This run uses the ASAP7 PDK with modified .lib files. The gates' delay, capacitance and power values were changed, so the results differ from those of the original ASAP7. The other PDK files (.lef, .gds, wire RC) are unchanged.

<file path="src/rtl/alu_seq.sv">
// Registered multi-cycle ALU with valid/ready handshakes and status flags.
// Holds one operation at a time. Shifts by 1..WIDTH-1 iterate one bit per cycle.
module alu_seq #(
   parameter int unsigned WIDTH = 8,
   parameter int unsigned CNT_W = $clog2(WIDTH + 1)
) (
   input  logic             Clk,
   input  logic             Reset_n,
   input  logic             In_Valid,
   output logic             In_Ready,
   input  logic [WIDTH-1:0] InputA,
   input  logic [WIDTH-1:0] InputB,
   input  logic [2:0]       OP,
   output logic             Out_Valid,
   input  logic             Out_Ready,
   output logic [WIDTH-1:0] Out,
   output logic             Zero,
   output logic             Neg,
   output logic             Carry,
   output logic             Ovf
);

   localparam logic [2:0] OpAdd = 3'd0;
   localparam logic [2:0] OpSub = 3'd1;
   localparam logic [2:0] OpAnd = 3'd2;
   localparam logic [2:0] OpOrr = 3'd3;
   localparam logic [2:0] OpXor = 3'd4;
   localparam logic [2:0] OpRxr = 3'd5;
   localparam logic [2:0] OpLsl = 3'd6;
   localparam logic [2:0] OpLsr = 3'd7;

   localparam logic [WIDTH-1:0] WidthVal = WIDTH'(WIDTH);

   typedef enum logic [1:0] {StIdle, StShift, StDone} state_t;

   state_t           state;
   logic [WIDTH-1:0] result;
   logic             flag_z;
   logic             flag_n;
   logic             flag_c;
   logic             flag_v;
   logic [CNT_W-1:0] cnt;
   logic             shift_left;
   logic             in_ready;
   logic             out_valid;

   logic [WIDTH:0]   sum;
   logic [WIDTH:0]   diff;
   logic [WIDTH-1:0] res;
   logic             res_c;
   logic             res_v;
   logic             iterate;
   logic [WIDTH-1:0] step;
   logic             step_c;

   // Single-cycle result for every op; shifts here only cover n == 0 and n >= WIDTH.
   always_comb begin
      sum   = {1'b0, InputA} + {1'b0, InputB};
      diff  = {1'b0, InputA} - {1'b0, InputB};
      res   = '0;
      res_c = 1'b0;
      res_v = 1'b0;
      unique case (OP)
         OpAdd: begin
            res   = sum[WIDTH-1:0];
            res_c = sum[WIDTH];
            res_v = (InputA[WIDTH-1] == InputB[WIDTH-1]) && (res[WIDTH-1] != InputA[WIDTH-1]);
         end
         OpSub: begin
            res   = diff[WIDTH-1:0];
            res_c = diff[WIDTH];
            res_v = (InputA[WIDTH-1] != InputB[WIDTH-1]) && (res[WIDTH-1] != InputA[WIDTH-1]);
         end
         OpAnd: res = InputA & InputB;
         OpOrr: res = InputA | InputB;
         OpXor: res = InputA ^ InputB;
         OpRxr: res = {{(WIDTH - 1){1'b0}}, ^InputA};
         OpLsl, OpLsr: res = (InputB == '0) ? InputA : '0;
      endcase
   end

   // Shift amounts in 1..WIDTH-1 take the iterative path.
   always_comb begin
      iterate = (OP == OpLsl || OP == OpLsr) && (InputB != '0) && (InputB < WidthVal);
   end

   // One-position shift of the working register; carry is the bit falling off.
   always_comb begin
      if (shift_left) begin
         step   = {result[WIDTH-2:0], 1'b0};
         step_c = result[WIDTH-1];
      end else begin
         step   = {1'b0, result[WIDTH-1:1]};
         step_c = result[0];
      end
   end

   // Control FSM with registered result, flags and handshake outputs.
   always_ff @(posedge Clk) begin
      if (!Reset_n) begin
         state      <= StIdle;
         result     <= '0;
         flag_z     <= 1'b0;
         flag_n     <= 1'b0;
         flag_c     <= 1'b0;
         flag_v     <= 1'b0;
         cnt        <= '0;
         shift_left <= 1'b0;
         in_ready   <= 1'b1;
         out_valid  <= 1'b0;
      end else begin
         case (state)
            StIdle: begin
               if (In_Valid) begin
                  shift_left <= (OP == OpLsl);
                  in_ready   <= 1'b0;
                  if (iterate) begin
                     result <= InputA;
                     cnt    <= CNT_W'(InputB);
                     flag_c <= 1'b0;
                     flag_v <= 1'b0;
                     state  <= StShift;
                  end else begin
                     result    <= res;
                     flag_z    <= (res == '0);
                     flag_n    <= res[WIDTH-1];
                     flag_c    <= res_c;
                     flag_v    <= res_v;
                     out_valid <= 1'b1;
                     state     <= StDone;
                  end
               end
            end
            StShift: begin
               result <= step;
               flag_z <= (step == '0);
               flag_n <= step[WIDTH-1];
               flag_c <= step_c;
               cnt    <= cnt - CNT_W'(1);
               // Counter hits zero after this edge: last shift done.
               if (cnt == CNT_W'(1)) begin
                  out_valid <= 1'b1;
                  state     <= StDone;
               end
            end
            StDone: begin
               if (Out_Ready) begin
                  out_valid <= 1'b0;
                  in_ready  <= 1'b1;
                  state     <= StIdle;
               end
            end
            default: begin
               out_valid <= 1'b0;
               in_ready  <= 1'b1;
               state     <= StIdle;
            end
         endcase
      end
   end

   assign In_Ready  = in_ready;
   assign Out_Valid = out_valid;
   assign Out       = result;
   assign Zero      = flag_z;
   assign Neg       = flag_n;
   assign Carry     = flag_c;
   assign Ovf       = flag_v;

endmodule

</file>
<file path="config.mk">
export PLATFORM = asap7
export DESIGN_NAME = alu_seq
export DESIGN_NICKNAME = d
export VERILOG_FILES = /design/src/rtl/alu_seq.sv
export SDC_FILE = /design/constraint.sdc
export NUM_CORES = 1
export LEC_CHECK = 0
export BUFFER_PORTS_ARGS = -buffer_cell BUFx2_ASAP7_75t_R
export CAP_MARGIN = 20
export CORE_ASPECT_RATIO = 2
export CORE_MARGIN = 2.5
export CORE_UTILIZATION = 60
export CORNER = WC
export CTS_CLUSTER_DIAMETER = 5
export CTS_CLUSTER_SIZE = 40
export DETAILED_ROUTE_END_ITERATION = 8
export GPL_TIMING_DRIVEN = 0
export PLACE_DENSITY = 0.83
export SLEW_MARGIN = 10
export SYNTH_ARGS = -nofsm -noshare
export SYNTH_HDL_FRONTEND = slang
export SYNTH_SLANG_ARGS = --single-unit
export WC_NLDM_LIB_FILES = /design/modified/asap7sc7p5t_AO_RVT_SS_nldm_211120.lib /design/modified/asap7sc7p5t_INVBUF_RVT_SS_nldm_220122.lib /design/modified/asap7sc7p5t_OA_RVT_SS_nldm_211120.lib /design/modified/asap7sc7p5t_SIMPLE_RVT_SS_nldm_211120.lib /design/modified/asap7sc7p5t_SEQ_RVT_SS_nldm_220123.lib
</file>
<file path="constraint.sdc">
# times in ps, capacitances in fF
create_clock -name Clk -period 660 [get_ports Clk]
set_input_delay 33 -clock Clk [delete_from_list [all_inputs] [get_ports Clk]]
set_output_delay 33 -clock Clk [all_outputs]
set_load 5 [all_outputs]
</file>
<file path="asap7_excerpts/config.mk">
# Some lines of asap7/config.mk
# A value set with ?= is a default, which the design's own settings replace.
export DONT_USE_CELLS          = *x1p*_ASAP7* *xp*_ASAP7*
export DONT_USE_CELLS          += SDF* ICG*
export MIN_ROUTING_LAYER       ?= M2
export MIN_CLK_ROUTING_LAYER   ?= M4
export MAX_ROUTING_LAYER       ?= M7
</file>
<file path="asap7_excerpts/tech.lef">
# Some lines of asap7/lef/asap7_tech_1x_201209.lef
LAYER M1
  TYPE ROUTING ;
  DIRECTION VERTICAL ;
  PITCH 0.036 ;
  WIDTH 0.018 ;
END M1
LAYER M2
  TYPE ROUTING ;
  DIRECTION HORIZONTAL ;
  WIDTH 0.018 ;
  PITCH 0.045 0.036 ;
END M2
LAYER M3
  TYPE ROUTING ;
  DIRECTION VERTICAL ;
  PITCH 0.036 ;
  WIDTH 0.018 ;
END M3
LAYER M4
  TYPE ROUTING ;
  DIRECTION HORIZONTAL ;
  PITCH 0.048 ;
  WIDTH 0.024 ;
END M4
LAYER M5
  TYPE ROUTING ;
  DIRECTION VERTICAL ;
  PITCH 0.048 ;
  WIDTH 0.024 ;
END M5
LAYER M6
  TYPE ROUTING ;
  DIRECTION HORIZONTAL ;
  PITCH 0.064 ;
  WIDTH 0.032 ;
END M6
LAYER M7
  TYPE ROUTING ;
  DIRECTION VERTICAL ;
  PITCH 0.064 ;
  WIDTH 0.032 ;
  TYPE ROUTING ;
  DIRECTION VERTICAL ;
END M7
# Some lines of asap7/lef/asap7sc7p5t_28_R_1x_220121a.lef
SITE asap7sc7p5t
  CLASS CORE ;
  SIZE 0.054 BY 0.270 ;
END asap7sc7p5t
</file>
<file path="asap7_excerpts/setRC.tcl">
# Some lines of asap7/setRC.tcl
# Resistance in kohm and capacitance in fF, per um of wire. Final timing uses extracted values instead.
set_layer_rc -layer M2 -resistance 4.62311E-02 -capacitance 1.84542E-01
set_layer_rc -layer M3 -resistance 3.63251E-02 -capacitance 1.53955E-01
set_layer_rc -layer M4 -resistance 2.03083E-02 -capacitance 1.89434E-01
set_layer_rc -layer M5 -resistance 1.93005E-02 -capacitance 1.71593E-01
set_layer_rc -layer M6 -resistance 1.18619E-02 -capacitance 1.76146E-01
set_layer_rc -layer M7 -resistance 1.25311E-02 -capacitance 1.47030E-01
set_wire_rc -signal -resistance 3.23151E-02 -capacitance 1.73323E-01
set_wire_rc -clock -resistance 5.13971E-02 -capacitance 1.44549E-01
</file>
<file path="asap7_excerpts/modified/cells.lib">
/* Modified .lib (not the original ASAP7 values) */
/* An excerpt, not the whole library; the values are the modified ones that the flow read. Cells:
   for some kinds of gate, the type with the most total area after synthesis of run 1. It also
   covers part of the worst setup path after synthesis of run 1. Delay tables are given for some
   arcs of that path, cut to the rows and columns near its slews and loads. Of an arc's conditions,
   only those that set its delay on the path are kept. Further tables are examples, with their first
   few index points only. All files have the units and conditions of the first. Other cells,
   attributes and tables are omitted. */
/* /design/modified/asap7sc7p5t_AO_RVT_SS_nldm_211120.lib (modified) */
library (asap7sc7p5t_AO_RVT_SS_nldm_211120) {
  delay_model : table_lookup;
  capacitive_load_unit (1,ff);
  leakage_power_unit : "1pW";
  time_unit : "1ps";
  voltage_unit : "1V";
  nom_voltage : 0.63;
  lu_table_template (delay_template_7x7_x1) {
    variable_1 : input_net_transition;
    variable_2 : total_output_net_capacitance;
  }
  power_lut_template (power_template_7x7_x1) {
    variable_1 : input_transition_time;
    variable_2 : total_output_net_capacitance;
  }
  cell (AO21x1_ASAP7_75t_R) {
    area : 0.08748;
    leakage_power () {
      value : 686.095;
    }
    pin (Y) {
      direction : output;
      function : "(A1 * A2) + (B)";
      timing () {
        related_pin : "A2";
        timing_sense : positive_unate;
        timing_type : combinational;
        cell_fall (delay_template_7x7_x1) {
          index_1 ("10, 20, 40");
          index_2 ("0.72, 1.44");
          values ( \
            "22.9563, 26.4873", \
            "25.1801, 28.7028", \
            "29.6082, 33.0842" \
          );
        }
      }
      internal_power () {
        related_pin : "B";
        when : "(!A1 * !A2)";
        rise_power (power_template_7x7_x1) {
          index_1 ("5, 10, 20");
          index_2 ("0.72, 1.44, 2.88");
          values ( \
            "0.073485, 0.0758956, 0.0777379", \
            "0.0713564, 0.0738603, 0.0758767", \
            "0.0674427, 0.0696582, 0.0721668" \
          );
        }
      }
    }
    pin (A1) {
      direction : input;
      capacitance : 0.560812;
    }
    pin (A2) {
      direction : input;
      capacitance : 0.575795;
    }
    pin (B) {
      direction : input;
      capacitance : 0.576764;
    }
  }
}
/* /design/modified/asap7sc7p5t_INVBUF_RVT_SS_nldm_220122.lib (modified) */
library (asap7sc7p5t_INVBUF_RVT_SS_nldm_211120) {
  lu_table_template (delay_template_7x7_x1) {
    variable_1 : input_net_transition;
    variable_2 : total_output_net_capacitance;
  }
  cell (BUFx2_ASAP7_75t_R) {
    area : 0.0729;
    leakage_power () {
      value : 1338.99;
    }
    pin (Y) {
      direction : output;
      function : "A";
      timing () {
        related_pin : "A";
        timing_sense : positive_unate;
        timing_type : combinational;
        cell_fall (delay_template_7x7_x1) {
          index_1 ("5, 10");
          index_2 ("2.88, 5.76");
          values ( \
            "34.9243, 43.4559", \
            "36.6924, 45.236" \
          );
        }
      }
    }
    pin (A) {
      direction : input;
      capacitance : 0.37481;
    }
  }
  cell (INVx1_ASAP7_75t_R) {
    area : 0.04374;
    leakage_power () {
      value : 509.154;
    }
    pin (Y) {
      direction : output;
      function : "!A";
      timing () {
        related_pin : "A";
        timing_sense : negative_unate;
        timing_type : combinational;
        cell_rise (delay_template_7x7_x1) {
          index_1 ("5, 10");
          index_2 ("0.72, 1.44, 2.88");
          values ( \
            "10.3335, 15.2082, 24.8338", \
            "12.1737, 17.0821, 26.7187" \
          );
        }
      }
    }
    pin (A) {
      direction : input;
      capacitance : 0.532465;
    }
  }
}
/* /design/modified/asap7sc7p5t_OA_RVT_SS_nldm_211120.lib (modified) */
library (asap7sc7p5t_OA_RVT_SS_nldm_211120) {
  lu_table_template (delay_template_7x7_x1) {
    variable_1 : input_net_transition;
    variable_2 : total_output_net_capacitance;
  }
  cell (OA211x2_ASAP7_75t_R) {
    area : 0.11664;
    pin (Y) {
      direction : output;
      function : "(A1 * B * C) + (A2 * B * C)";
      timing () {
        related_pin : "A1";
        timing_sense : positive_unate;
        timing_type : combinational;
        cell_rise (delay_template_7x7_x1) {
          index_1 ("10, 20");
          index_2 ("1.44, 2.88");
          values ( \
            "23.1406, 26.9806", \
            "24.8878, 28.739" \
          );
        }
      }
    }
    pin (A1) {
      direction : input;
      capacitance : 0.502295;
    }
    pin (A2) {
      direction : input;
      capacitance : 0.534357;
    }
    pin (B) {
      direction : input;
      capacitance : 0.405086;
    }
    pin (C) {
      direction : input;
      capacitance : 0.416423;
    }
  }
  cell (OA21x2_ASAP7_75t_R) {
    area : 0.10206;
    leakage_power () {
      value : 1372.62;
    }
    pin (Y) {
      direction : output;
      function : "(A1 * B) + (A2 * B)";
    }
    pin (A1) {
      direction : input;
      capacitance : 0.569436;
    }
    pin (A2) {
      direction : input;
      capacitance : 0.602646;
    }
    pin (B) {
      direction : input;
      capacitance : 0.590085;
    }
  }
}
/* /design/modified/asap7sc7p5t_SIMPLE_RVT_SS_nldm_211120.lib (modified) */
library (asap7sc7p5t_SIMPLE_RVT_SS_nldm_211120) {
  lu_table_template (delay_template_7x7_x1) {
    variable_1 : input_net_transition;
    variable_2 : total_output_net_capacitance;
  }
  power_lut_template (power_template_7x7_x1) {
    variable_1 : input_transition_time;
    variable_2 : total_output_net_capacitance;
  }
  cell (AND2x2_ASAP7_75t_R) {
    area : 0.08748;
    leakage_power () {
      value : 993.722;
    }
    pin (Y) {
      direction : output;
      function : "(A * B)";
    }
    pin (A) {
      direction : input;
      capacitance : 0.371422;
    }
    pin (B) {
      direction : input;
      capacitance : 0.407022;
    }
  }
  cell (AND5x1_ASAP7_75t_R) {
    area : 0.11664;
    pin (Y) {
      direction : output;
      function : "(A * B * C * D * E)";
      timing () {
        related_pin : "A";
        timing_sense : positive_unate;
        timing_type : combinational;
        cell_rise (delay_template_7x7_x1) {
          index_1 ("10, 20");
          index_2 ("5.76, 11.52");
          values ( \
            "51.1633, 73.842", \
            "52.4777, 75.1602" \
          );
        }
      }
    }
    pin (A) {
      direction : input;
      capacitance : 0.39925;
    }
    pin (B) {
      direction : input;
      capacitance : 0.359461;
    }
    pin (C) {
      direction : input;
      capacitance : 0.358362;
    }
    pin (D) {
      direction : input;
      capacitance : 0.358123;
    }
    pin (E) {
      direction : input;
      capacitance : 0.38968;
    }
  }
  cell (MAJx2_ASAP7_75t_R) {
    area : 0.13122;
    leakage_power () {
      value : 1130.07;
    }
    pin (Y) {
      direction : output;
      function : "(A * B) + (A * C) + (B * C)";
      timing () {
        related_pin : "C";
        timing_sense : positive_unate;
        timing_type : combinational;
        when : "(!A * B)";
        cell_fall (delay_template_7x7_x1) {
          index_1 ("10, 20, 40, 80");
          index_2 ("1.44, 2.88");
          values ( \
            "42.1723, 47.5735", \
            "45.1234, 50.5103", \
            "50.4031, 55.7804", \
            "59.1109, 64.6692" \
          );
        }
      }
    }
    pin (A) {
      direction : input;
      capacitance : 0.566998;
    }
    pin (B) {
      direction : input;
      capacitance : 1.06715;
    }
    pin (C) {
      direction : input;
      capacitance : 0.900273;
    }
  }
  cell (NAND2x1_ASAP7_75t_R) {
    area : 0.08748;
    leakage_power () {
      value : 540.547;
    }
    pin (Y) {
      direction : output;
      function : "(!A) + (!B)";
      timing () {
        related_pin : "A";
        timing_sense : negative_unate;
        timing_type : combinational;
        cell_rise (delay_template_7x7_x1) {
          index_1 ("5, 10");
          index_2 ("0.72, 1.44");
          values ( \
            "10.2654, 13.5204", \
            "11.393, 14.676" \
          );
        }
      }
    }
    pin (A) {
      direction : input;
      capacitance : 1.04514;
    }
    pin (B) {
      direction : input;
      capacitance : 1.04462;
    }
  }
  cell (NOR2x1_ASAP7_75t_R) {
    area : 0.08748;
    leakage_power () {
      value : 676.265;
    }
    pin (Y) {
      direction : output;
      function : "(!A * !B)";
      timing () {
        related_pin : "A";
        timing_sense : negative_unate;
        timing_type : combinational;
        cell_rise (delay_template_7x7_x1) {
          index_1 ("5, 10");
          index_2 ("0.72, 1.44, 2.88");
          values ( \
            "8.78516, 11.7147, 17.5099", \
            "9.81338, 12.7647, 18.5837" \
          );
        }
      }
    }
    pin (A) {
      direction : input;
      capacitance : 0.73336;
    }
    pin (B) {
      direction : input;
      capacitance : 0.74541;
    }
  }
  cell (OR3x1_ASAP7_75t_R) {
    area : 0.08748;
    leakage_power () {
      value : 901.305;
    }
    pin (Y) {
      direction : output;
      function : "(A) + (B) + (C)";
      timing () {
        related_pin : "A";
        timing_sense : positive_unate;
        timing_type : combinational;
        cell_rise (delay_template_7x7_x1) {
          index_1 ("5, 10, 20");
          index_2 ("0.72, 1.44, 2.88");
          values ( \
            "13.6681, 17.1307, 23.7658", \
            "14.9072, 18.3868, 25.0531", \
            "17.3782, 20.8394, 27.43" \
          );
        }
      }
    }
    pin (A) {
      direction : input;
      capacitance : 0.532704;
    }
    pin (B) {
      direction : input;
      capacitance : 0.495576;
    }
    pin (C) {
      direction : input;
      capacitance : 0.496081;
    }
  }
  cell (XNOR2x2_ASAP7_75t_R) {
    area : 0.16038;
    leakage_power () {
      value : 1836.78;
    }
    pin (Y) {
      direction : output;
      function : "(A * B) + (!A * !B)";
      internal_power () {
        related_pin : "B";
        when : "!A";
        rise_power (power_template_7x7_x1) {
          index_1 ("5, 10");
          index_2 ("1.44, 2.88, 5.76");
          values ( \
            "0.330202, 0.334913, 0.339473", \
            "0.32718, 0.331792, 0.33637" \
          );
        }
      }
    }
    pin (A) {
      direction : input;
      capacitance : 1.00143;
    }
    pin (B) {
      direction : input;
      capacitance : 0.953258;
    }
  }
  cell (XOR2x2_ASAP7_75t_R) {
    area : 0.16038;
    pin (Y) {
      direction : output;
      function : "(A * !B) + (!A * B)";
      timing () {
        related_pin : "B";
        timing_sense : negative_unate;
        timing_type : combinational;
        when : "A";
        cell_rise (delay_template_7x7_x1) {
          index_1 ("10, 20");
          index_2 ("1.44, 2.88, 5.76");
          values ( \
            "33.838, 37.9031, 44.9131", \
            "36.2384, 40.3069, 47.3107" \
          );
        }
      }
    }
    pin (A) {
      direction : input;
      capacitance : 0.940453;
    }
    pin (B) {
      direction : input;
      capacitance : 1.00028;
    }
  }
}
/* /design/modified/asap7sc7p5t_SEQ_RVT_SS_nldm_220123.lib (modified) */
library (asap7sc7p5t_SEQ_RVT_SS_nldm_220123) {
  lu_table_template (delay_template_7x7) {
    variable_1 : input_net_transition;
    variable_2 : total_output_net_capacitance;
  }
  power_lut_template (passive_power_template_7x1) {
    variable_1 : input_transition_time;
  }
  cell (DFFHQNx1_ASAP7_75t_R) {
    area : 0.2916;
    leakage_power () {
      value : 2266.73;
    }
    pin (QN) {
      direction : output;
      function : "IQN";
      timing () {
        related_pin : "CLK";
        timing_sense : non_unate;
        timing_type : rising_edge;
        cell_rise (delay_template_7x7) {
          index_1 ("5, 10");
          index_2 ("0.72, 1.44, 2.88");
          values ( \
            "53.048, 58.9317, 68.566", \
            "54.4394, 60.3191, 69.958" \
          );
        }
      }
    }
    pin (CLK) {
      direction : input;
      capacitance : 0.343911;
      internal_power () {
        when : "(!D * !QN)";
        fall_power (passive_power_template_7x1) {
          index_1 ("5, 10, 20");
          values ( \
            "0.293346, 0.291979, 0.289316" \
          );
        }
      }
    }
    pin (D) {
      direction : input;
      capacitance : 0.404039;
    }
    ff (IQN,IQNN) {
      clocked_on : "CLK";
      next_state : "!D";
    }
  }
}
</file>
# results with the modified .lib
Yosys cells after proc, flatten, opt, wreduce, memory -nomap -nowiden
Index checks and enable logic that the tools add are counted.

cells by class
  add/subtract/negate cells = 3
  $lt $le $gt $ge = 1
  equal/unequal tests = 19
  multiplexer cells = 35
  bitwise gates (word level) = 4
  reduce and logical (&&, ||, !) cells = 21

operators with widths
  kind                                                        number
  one-hot mux 8 bit (7 select lines)                          1
  2-to-1 mux 8 bit                                            4
  zero test 8 bit                                             3
  one-hot mux 8 bit (2 select lines)                          1
  2-to-1 mux 1 bit                                            14
  == test 3 bit, second input constant                        4
  AND reduction 3 bit                                         4
  inequality test 2 bit, second input constant                5
  one-hot mux 1 bit (2 select lines)                          5
  adder 8 x 8 -> 9 bit                                        1
  subtractor 8 x 8 -> 9 bit                                   1
  AND 8 bit                                                   1
  less-than comparator 8 x 4 -> 1 bit, second input constant  1
  2-to-1 mux 2 bit                                            4
  2-to-1 mux 4 bit                                            2
  OR 8 bit                                                    1
  one-hot mux 4 bit (2 select lines)                          1
  nonzero test 8 bit                                          1
  XOR reduction 8 bit                                         1
  bitwise XOR 8 bit                                           1
  == test 3 x 2 -> 1 bit, second input constant               2
  one-hot mux 1 bit (3 select lines)                          2
  one-hot mux 2 bit (3 select lines)                          1
  == test 4 x 1 -> 1 bit, second input constant               1
  other kinds (15)                                            21

storage, ports and cells
  register bits after elaboration = 21
  input bits = 23
  output and inout bits = 14
  word-level logic and storage cells = 93

Depth between registers and ports, before layout
Gate-level depths: netlist of run 1.

  depth in word-level cells = 7
  depth in mapped cells = 12
  depth with buffers taken out = 11

Worst setup path after synthesis of run 1
No wires, ideal clock.

  kind = input to register
  from = in InputB[0]
  to = reg flag_z, in the netlist Zero
  setup time = 20.9 ps
  arrival time = 401.7 ps
  data required time = 639.1 ps
  path slack = 237.4 ps
  stages = 12
  buffers on the path = 1
  path through = BUFx2 AO21x1 OA222x2 INVx1 FAx1 MAJx2 MAJx2 XOR2x2 AO21x1 OA21x2 AND5x1 OA211x2

on the way
  word-level cells in the longest chain between the ends = 7
  elaborated cells between the ends (all ways) = 18
  classes of those cells = add/sub (2); order compare (1); eq/ne (1); mux (5); bitwise (3); reduce/logical (6)

ends and longest elaborated chain
  element                                                                            line  source
  start, declared                                                                    12    input logic [WIDTH-1:0] InputB,
  parallel branches: the longest is 7 deep, another holds subtractor 8 x 8 -> 9 bit  n/a
  end signal, assigned                                                               125   flag_z <= (res == '0);
  end signal, assigned                                                               136   flag_z <= (step == '0);
  end, declared                                                                      38    logic flag_z;

Parallel ways; which one is timed is not known. The select of a mux whose other input is x is not followed.
A chain may end at the register's enable or synchronous reset.

Final worst setup path of run 1
  from = in InputA[1]
  to = reg flag_z, in the netlist Zero

on the way
  word-level cells in the longest chain between the ends = 6
  elaborated cells between the ends (all ways) = 12
  classes of those cells = add/sub (2); mux (5); bitwise (3); reduce/logical (2)

ends and longest elaborated chain
  element                                            line  source
  start, declared                                    11    input logic [WIDTH-1:0] InputA,
  subtractor 8 x 8 -> 9 bit (tied with other cells)  59    diff = {1'b0, InputA} - {1'b0, InputB};
  one-hot mux 8 bit (7 select lines) (*)             63    unique case (OP)
  zero test 8 bit (*)                                125
  2-to-1 mux 1 bit (*)                               117   if (iterate) begin
  2-to-1 mux 1 bit (*)                               114   if (In_Valid) begin
  one-hot mux 1 bit (2 select lines) (*)             112   case (state)

Mark *: on every way between the ends. The rest lies on a longest branch, timed or not. The select of a mux whose other input is x is not followed.

Cells and area after synthesis of run 1, for the excerpt's cell types
cells by type
  cell                           number  total area (um^2)
  DFFHQNx1                       21      6.124
  AO21x1                         38      3.324
  XNOR2x2                        16      2.566
  AND2x2                         28      2.449
  INVx1                          43      1.881
  MAJx2                          14      1.837
  NAND2x1                        21      1.837
  OA21x2                         18      1.837
  BUFx2                          20      1.458
  OA211x2                        12      1.400
  NOR2x1                         13      1.137
  XOR2x2                         6       0.962
  OR3x1                          6       0.525
  AND5x1                         1       0.117
  types not in the excerpt (25)  90      11.839
  total                          347     39.293

Slew, load and delay along the worst setup path after synthesis of run 1
No wires, ideal clock.

start of the path
  kind = input to register
  arrival at the input port = 33.0 ps

arcs
  cell     timing arc  edges         input slew (ps)  load capacitance (fF)  cell delay (ps)
  BUFx2    A to Y      fall to fall  0.0              5.62                   41.3
  AO21x1   A2 to Y     fall to fall  37.6             1.07                   30.8
  OA222x2  B2 to Y     fall to fall  14.5             0.53                   26.2
  INVx1    A to Y      fall to rise  9.8              1.42                   16.9
  FAx1     CI to CON   rise to fall  24.9             1.76                   35.5
  MAJx2    C to Y      fall to fall  56.9             0.90                   52.0
  MAJx2    C to Y      fall to fall  16.4             0.99                   42.4
  XOR2x2   B to Y      fall to rise  16.9             0.58                   33.1
  AO21x1   A2 to Y     rise to rise  9.7              0.59                   19.2
  OA21x2   B to Y      rise to rise  12.2             1.51                   19.8
  AND5x1   A to Y      rise to rise  11.6             0.50                   30.7
  OA211x2  A1 to Y     rise to rise  13.5             0.40                   21.0

end of the path
  arrival time = 401.7 ps
  data required time = 639.1 ps
  path slack = 237.4 ps

# results with the modified .lib
==> results of run 1 <==
[final cells by class]
type	instances	area, µm²	share of cell area, %
well taps	82	2.39	5.45
plain buffers	31	2.62	5.98
repair buffers	25	1.82	4.15
clock inverters	1	0.0583	0.133
multi-input cells	252	28.7	65.3
inverters	43	1.88	4.29
flip-flops and latches	21	6.12	14.0
clock buffers	3	0.306	0.698
[timing repair]
item	4_1_cts	5_1_grt
setup buffers	0	0
endpoints found under the hold margin	2	0
hold buffers	2	0
[layer usage]
layer	share of wire [%]	up-vias
M1	-	1280
M2	30	1732
M3	58	140
M4	6.3	37
M5	5.5	0
M6	0	0
M7	0	-
[logic make-up (layout without fill, tap and decap cells)]
group	Yosys count	in the layout	share of synthesized area (%)
flops	21	21	15.6
xor+xnor	22	22	8.98
simple gates	95	95	21.7
fa+ha+maj	16	16	5.71
compound gates	119	119	36.6
buf+inv	74	103	11.5
[worst max-delay path, stage by stage]
cell and delay, ps:
BUFx2 31, BUFx2 49, AO21x1 34, OA222x2 27, INVx1 20, FAx1 40
MAJx2 55, MAJx2 43, XOR2x2 34, AO21x1 20, OA21x2 21, AND5x1 32
OA211x2 21
[synthesized netlist by cell type (2+ instances only)]
master    number
INVx1         43
AO221x1        8
AO21x1        38
OR2x2          3
OAI21x1        5
AOI22x1        2
AO32x1         6
XNOR2x2       16
OA222x2        7
BUFx2         20
BUFx3          7
FAx1           2
OA221x2        2
DFFHQNx1      21
OAI22x1        2
MAJx2         14
NAND2x1       21
AOI221x1       3
AND4x1         5
AND3x1        15
XOR2x2         6
OR3x1          6
AND2x2        28
AOI21x1        7
OA211x2       12
AOI211x1       3
OA21x2        18
NOR2x1        13
OR4x1          2
BUFx6f         3
[power by group through the flow]
stage,clock network (mW),registers [mW],logic [mW]
finish,0.0128,0.0290,0.0856
floorplan,0,0.0290,0.0737
detailed placement,0,0.0297,0.0853
global route,0.0136,0.0293,0.0894
global placement,0,0.0296,0.0842
CTS,0.0127,0.0290,0.0856
[stage by stage]
| stage | power (mW) | setup WS, ps |
|---|---|---|
| 2_1_floorplan | 0.103 | 237 |
| 3_3_place_gp | 0.114 | 178 |
| 3_5_place_dp | 0.115 | 176 |
| 4_1_cts | 0.127 | 262 |
| 5_1_grt | 0.132 | 255 |
| 6_report | 0.127 | 262 |
[path summary, 6_finish.rpt]
check | end | startpoint | cells after the start
worst min-delay path | Out[3] | InputA[3] | 4
worst max register to register | Zero | state[0] | 10
worst min register to register | Carry | Carry | 2
worst max-delay path | Zero | InputA[1] | 13
==> metrics.md, run 1 <==
| Metric | Value |
|---|---|
| Sequential share of the synthesized area | `15.6%` |
| Post_cts resized | `0` |
| M4 usage | `1.32%` |
| Synth area leader | `DFFHQNx1` |
| M2 usage | `9.82%` |
| Clock share of power | `10.0%` |
| YS warnings | `1` |
| Min Hold Slack | `5.52 ps` |
| CTS Sinks | `21` |
| Max FO, Critical Path | `7` |
| Sw power | `0.0583 mW` |
| CTS tree | `done` |
| Area delta synth->final | `11.7%` |
| Gpl congestion | `0.548` |
| Top cells by area, synth | `DFFHQNx1 16%, AO21x1 8.5%, XNOR2x2 6.5%, AND2x2 6.2%, INVx1 4.8%` |
| Routed M3 length | `530 µm` |
| Fin util | `69.9%` |
| DR WL/cell | `1.99 µm` |
| I/O pin total | `37` |
| Inserted Diodes | `0` |
| CTS H-tree depth | `1` |
| M2 wire length | `272 µm` |
| Int Pwr | `0.0688 mW` |
| Lkg Pwr | `271 nW` |
| Worst endpoint required time | `726 ps` |
| Final non-filler cell area | `43.9 µm²` |
| Worst min path class | `in -> reg` |
| Initial DRC count | `105` |
| GR Util All Layers | `6.18%` |
| Vias post-DR | `3189` |
| Largest net degree at the start of global routing | `13` |
| Syn Area/Cell | `0.113 µm²` |
| CTS Buf Count | `3` |
| Commonest cells after routing, fill and taps aside | `45 x BUFx2, 43 x INVx1, 38 x AO21x1` |
| RSZ-0062 raised after global routing | `false` |
| Drt pass-1 iters | `3` |
| Post-DP HPWL | `773 µm` |
| DR WL M4 | `57 µm` |
| Yosys cell types | `39` |
| Setup TNS Final | `0 ps` |
| Number of synthesized register bits | `21` |
| GRT busiest layer | `M3` |
| Max clock buf depth | `2` |
| Net switching fraction of the power | `45.7%` |
| Die footprint | `176 µm²` |
| Routed Antenna Nets | `0` |
| Setup clock skew after layout | `3.10 ps` |
| Endpoints failing setup | `0` |
| Post-DP Area | `43.4 µm²` |
| Clk root buf | `BUFx4` |
| Max transition margin | `59.2%` |
| Syn Inst Count | `347` |
| Remaining DRCs | `0` |
| Minimum clock period | `398 ps` |
| Share of cells above drive strength 1 | `45.5%` |
| Port Buffers | `23` |
| Sequential Power Share | `22.8%` |
| First-pass GRT wire length | `1.43 mm` |
| Pwr Density | `2900 nW/µm²` |
| Top_reg_cell synth | `DFFHQNx1` |
| Layout net count | `402` |
| Max reg flops | `8` |
| Syn nets | `372` |
| Die width | `10.7 µm` |
| Status | `finished, final reports clean` |
| Fin. Hold Viols | `0` |
| Total global routing overflow | `0` |
| Reg clk slew, reported paths | `33 ps` |
| Layout filler cell count | `363` |
| Final Non-Filler Cells | `458` |
| Die Y | `16.4 µm` |
| Synth Cell Area | `39.3 µm²` |
| Startpoint Class | `input port` |
| Worst EP arrival | `463 ps` |
| Vias/cell | `6.96` |
| Max_cap viols | `0` |
| CP Class | `in -> reg` |
| Grt M3 use | `15.4%` |
| Fin crit share | `60.2%` |
| FP Rows | `41` |
| Vias in the first global route | `3014` |
| Worst setup EP type | `register` |
| Async SR Flop Fraction | `0%` |
| Placed Cells | `452` |
| Internal reg-to-reg setup slack | `268 ps` |
| Routed wire length | `910 µm` |
| Combinational power share | `67.2%` |
| Max VDD drop | `2.22 mV` |
| Worst skew pair latency | `79 ps` |
| Commonest non-fill, non-tap cell in the layout | `BUFx2` |
| Worst Tran Pin Value | `130 ps` |
| Core area | `62.8 µm²` |
| Initial Util | `62.6%` |
| Max frequency | `2520 MHz` |
| Pins Over Slew Limit | `0` |
| Top-area cell type share of the netlist area | `15.6%` |
No activity file was read; power rests on OpenSTA's default activity.
==> run 2: changes to the inputs <==
==> constraint.sdc (replaced) <==
# times in ps, capacitances in fF
create_clock -name Clk -period 370 [get_ports Clk]
set_input_delay 18.5 -clock Clk [delete_from_list [all_inputs] [get_ports Clk]]
set_output_delay 18.5 -clock Clk [all_outputs]
set_load 5 [all_outputs]
# results with the modified .lib
==> metrics.md, run 2 (synthesized netlist as in run 1, its figures left out) <==
| Metric | Value |
|---|---|
| Status | `finished with violations` |
| Failing checks | `negative hold slack` |
| Remaining DRCs | `0` |
| Drt pass-1 iters | `4` |
| Pwr Density | `5150 nW/µm²` |
| Area of the multi-input gates | `28.7 µm²` |
| Sequential Area | `6.12 µm²` |
| Max reg flops | `8` |
| Die Y | `16.4 µm` |
| Total global routing overflow | `0` |
| Max_cap viols | `0` |
| Vias in the first global route | `3061` |
| GR Util All Layers | `6.33%` |
| Post-DP HPWL | `774 µm` |
| RSZ-0062 raised after global routing | `false` |
| Max frequency | `2850 MHz` |
| Largest net degree at the start of global routing | `13` |
| GRT busiest layer | `M3` |
| Setup clock skew after layout | `4.43 ps` |
| Gpl congestion | `0.546` |
| Placed Cells | `452` |
| CTS Buf Count | `3` |
| CP Class | `reg -> reg` |
| Min Hold Slack | `-0.0972 ps` |
| DR WL/cell | `2.03 µm` |
| Lkg Pwr | `288 nW` |
| Grt M3 use | `15.8%` |
| Worst EP arrival | `419 ps` |
| Share of cells above drive strength 1 | `47.0%` |
| Core area | `62.8 µm²` |
| Fin. Hold Viols | `1` |
| M2 wire length | `279 µm` |
| Worst endpoint required time | `439 ps` |
| Sw power | `0.107 mW` |
| Max VDD drop | `4.22 mV` |
| Routed wire length | `939 µm` |
| Max transition margin | `57.7%` |
| Max FO, Critical Path | `10` |
| M2 usage | `10.3%` |
| Routed Antenna Nets | `0` |
| Endpoints failing setup | `0` |
| Area delta synth->final | `14.5%` |
| Worst skew pair latency | `81 ps` |
| CTS tree | `done` |
| Sequential Power Share | `22.3%` |
| Vias post-DR | `3300` |
| M4 usage | `1.37%` |
| Postcts setup bufs | `0` |
| FP Rows | `41` |
| DR WL M4 | `64 µm` |
| Commonest cells after routing, fill and taps aside | `48 x BUFx2, 41 x INVx1, 38 x AO21x1` |
| First-pass GRT wire length | `1.46 mm` |
| Startpoint Class | `register` |
| Fin crit share | `94.8%` |
| Clk root buf | `BUFx4` |
| Commonest non-fill, non-tap cell in the layout | `BUFx2` |
| Pins Over Slew Limit | `0` |
| Layout net count | `407` |
| Initial DRC count | `71` |
| Internal reg-to-reg setup slack | `19 ps` |
| Die width | `10.7 µm` |
| Initial Util | `62.6%` |
| Worst min path class | `in -> reg` |
| Layout filler cell count | `355` |
| CTS H-tree depth | `1` |
| Inserted Diodes | `0` |
| Worst setup EP type | `register` |
| Reg clk slew, reported paths | `37 ps` |
| Pwr Total | `0.232 mW` |
| I/O pin total | `37` |
| Port Buffers | `23` |
| Vias/cell | `7.13` |
| Net switching fraction of the power | `46.1%` |
| Final Non-Filler Cells | `463` |
| Clock share of power | `10.4%` |
| Minimum clock period | `351 ps` |
| Combinational power share | `67.3%` |
| Worst Tran Pin Value | `135 ps` |
| Max clock buf depth | `2` |
| Routed M3 length | `548 µm` |
| Die footprint | `176 µm²` |
| Int Pwr | `0.125 mW` |
| CTS Sinks | `21` |
[run 2: repair_timing]
item | in CTS | in global routing
pin swaps | 1 | 0
setup endpoints to repair | 1 | 1
gates resized for setup | 2 | 1
endpoints found under the hold margin | 9 | 0
gates cloned | 0 | 0
hold buffers | 7 | 0
[run 2: area by class of cell]
class                           instances  share of cell area (%)
Sequential cell                        21                    13.6
Clock buffer                            3                   0.680
Clock inverter                          1                   0.130
Multi-Input combinational cell        252                    63.8
Buffer                                 31                    7.26
Timing Repair Buffer                   30                    4.86
Inverter                               43                    4.31
Tap cell                               82                    5.31
[run 2: path summary, 6_finish.rpt]
kind,end,cells past startpoint,start
setup / recovery,Zero,10,state[0]
setup reg to reg,Zero,10,state[0]
hold / removal,Out[7],3,InputA[7]
hold reg to reg,Carry,2,Carry
[run 2: critical path, cell delays in order, from the launching register on]
cell and delay, ps:
DFFHQNx1 59, BUFx2 45, INVx3 30, NAND2x2 30, OAI21x1 12, AO221x1 35
INVx1 11, AO32x1 30, AND3x1 25, AND5x1 37, OA211x2 21
[run 2: per-layer routing]
layer	share of wire, %	up-vias
M3	58	188
M6	0	0
M2	30	1773
M7	0	-
M4	6.8	47
M5	4.9	2
M1	-	1290
[run 2: through the flow]
step / hold WS, ps / TNS, ps / setup slack, ps / cell area (µm²) / utilization [%]
5_1_grt: 1.70 / 0 / 5.46 / 45.0 / 71.7
3_3_place_gp: 56.5 / -265 / -66.2 / 44.0 / 70.2
2_1_floorplan: 30.0 / -5.25 / -5.25 / 40.0 / -
6_report: -0.0972 / 0 / 19.4 / 45.0 / 71.7
3_5_place_dp: 57.0 / -287 / -67.3 / 44.0 / 70.2
4_1_cts: 2.66 / 0 / 13.3 / 45.0 / 71.7
[run 2: power by group through the flow]
stage	Sequential (mW)	Combinational [mW]	Clock, mW
2_1_floorplan	0.0517	0.133	0
3_3_place_gp	0.0528	0.152	0
3_5_place_dp	0.0529	0.153	0
4_1_cts	0.0519	0.155	0.0233
5_1_grt	0.0526	0.163	0.0245
6_report	0.0518	0.156	0.0241
==> run 3: changes to the inputs <==
--- a/config.mk
+++ b/config.mk
@@ -14,7 +14,6 @@
 export CTS_CLUSTER_DIAMETER = 5
 export CTS_CLUSTER_SIZE = 40
 export DETAILED_ROUTE_END_ITERATION = 8
-export GPL_TIMING_DRIVEN = 0
 export PLACE_DENSITY = 0.83
 export SLEW_MARGIN = 10
 export SYNTH_ARGS = -nofsm -noshare
# results with the modified .lib
==> metrics.md, run 3 (synthesized netlist as in run 1, its figures left out) <==
| Metric | Value |
|---|---|
| Commonest cells after routing, fill and taps aside | `42 x INVx1, 40 x BUFx2, 38 x AO21x1` |
| Slowest stage delay, CP | `85 ps` |
| Worst setup EP type | `register` |
| Largest net degree at the start of global routing | `19` |
| Fin util | `74.7%` |
| Core area | `62.8 µm²` |
| WP depth | `9` |
| Vias post-DR | `3266` |
| CTS Sinks | `21` |
| Cell mode on critical path | `INVx1` |
| Drt pass-1 iters | `4` |
| Critical path capture point | `Zero` |
| Initial Util | `62.6%` |
| Routed wire length | `933 µm` |
| Commonest non-fill, non-tap cell in the layout | `INVx1` |
| FP Rows | `41` |
| CP top delay family | `compound AO/OA/AOI/OAI gates` |
| Remaining DRCs | `0` |
| Die Y | `16.4 µm` |
| Max frequency | `3100 MHz` |
| Worst Tran Pin Value | `135 ps` |
| Layout filler cell count | `341` |
| Clk root buf | `BUFx4` |
| Pins Over Slew Limit | `0` |
| Internal reg-to-reg setup slack | `47 ps` |
| Area delta synth->final | `19.3%` |
| Minimum clock period | `323 ps` |
| DR top layer | `M5` |
| Routed Antenna Nets | `0` |
| Post-DP Area | `46.2 µm²` |
| Total global routing overflow | `0` |
| CP Class | `reg -> reg` |
| Vias/cell | `6.90` |
| Crit. Startpoint | `state[0]` |
| Lkg Pwr | `320 nW` |
| CTS Buf Count | `3` |
| Gpl congestion | `0.527` |
| Max FO, Critical Path | `7` |
| Placed Cells | `465` |
| Post-DP HPWL | `798 µm` |
| Inserted Diodes | `0` |
| First-pass GRT wire length | `1.48 mm` |
| Startpoint Class | `register` |
| Worst min path class | `in -> reg` |
| Final Non-Filler Cells | `473` |
| Worst reg2reg endpoint | `Zero` |
| Setup TNS Final | `0 ps` |
| Endpoints failing setup | `0` |
| R2R Path Start | `state[0]` |
| GR Util All Layers | `6.40%` |
| Slowest CP cell | `DFFHQNx1` |
| Max transition margin | `57.9%` |
| Share of cells above drive strength 1 | `47.8%` |
| Routed M3 length | `556 µm` |
| Max VDD drop | `4.75 mV` |
| Postcts setup bufs | `0` |
| M2 wire length | `273 µm` |
| Final non-filler cell area | `46.9 µm²` |
| CTS H-tree depth | `1` |
| WP buf/inv | `2` |
| Post_cts resized | `0` |
| CTS tree | `done` |
| Pre-CTS WS | `-28.6 ps` |
| Worst path cell trace | `INVx1 -> NAND2x1 -> OAI21x1 -> AO221x1 -> INVx1 -> AO32x1 -> AND3x1 -> AND5x1 -> OA211x2` |
| Max_cap viols | `0` |
| Pwr Total | `0.234 mW` |
| Status | `finished, final reports clean` |
| Vias in the first global route | `3154` |
| Port Buffers | `36` |
| DR WL M4 | `61 µm` |
| I/O pin total | `37` |
| Initial DRC count | `100` |
| Min Hold Slack | `3.40 ps` |
| Layout net count | `417` |
| RSZ-0062 raised after global routing | `false` |
| Setup clock skew after layout | `4.21 ps` |
| Fin. Hold Viols | `0` |
| Final setup margin | `47.3 ps` |
| Fin crit share | `87.2%` |
| Worst EP arrival | `389 ps` |
| Max clock buf depth | `2` |
| DR WL/cell | `1.97 µm` |
| Reg clk slew, reported paths | `35 ps` |
| Reg2reg path depth | `9` |
| Worst skew pair latency | `80 ps` |
| Worst endpoint required time | `437 ps` |
| Die width | `10.7 µm` |
| Die footprint | `176 µm²` |
| # hold bufs at CTS | `4` |
| Pwr Density | `4990 nW/µm²` |
| Max reg flops | `8` |
-- run 3: worst min-delay path by stage --
stage	from	to	slack [ps]	cells after the start
2_1_floorplan	Out_Ready	state[1]	30	2
3_3_place_gp	Out_Ready	state[1]	57	3
3_5_place_dp	Out_Ready	state[1]	58	3
4_1_cts	InputA[7]	Out[7]	3	3
5_1_grt	InputA[7]	Out[7]	3	3
6_report	InputA[7]	Out[7]	3	3
-- run 3: cell type report --
| type | instances | area (µm²) | share of cell area [%] |
|---|---|---|---|
| Tap cell | 82 | 2.39 | 5.10 |
| Clock buffer | 3 | 0.306 | 0.653 |
| Inverter | 43 | 1.91 | 4.07 |
| Sequential cell | 21 | 6.12 | 13.1 |
| Clock inverter | 1 | 0.0583 | 0.124 |
| Multi-Input combinational cell | 252 | 28.7 | 61.1 |
| Timing Repair Buffer | 71 | 7.44 | 15.9 |
-- run 3: worst reg2reg max path: stages (launching register included) --
cell and delay [ps]:
DFFHQNx1 85, INVx1 34, NAND2x1 23, OAI21x1 11, AO221x1 35, INVx1 12
AO32x1 30, AND3x1 25, AND5x1 36, OA211x2 21
-- run 3: routing by layer --
metal  track usage, %  vias up
M7                  0        -
M6                  0        0
M5               2.24        0
M4               1.28       35
M3               16.3      169
M2               10.4     1752
M1                  -     1310
-- run 3: power by group --
| part | switching, mW | total [mW] | internal [mW] |
|---|---|---|---|
| clock network | 0.0141 | 0.0231 | 0.00900 |
| registers | 0.00840 | 0.0531 | 0.0446 |
| logic | 0.0831 | 0.158 | 0.0742 |
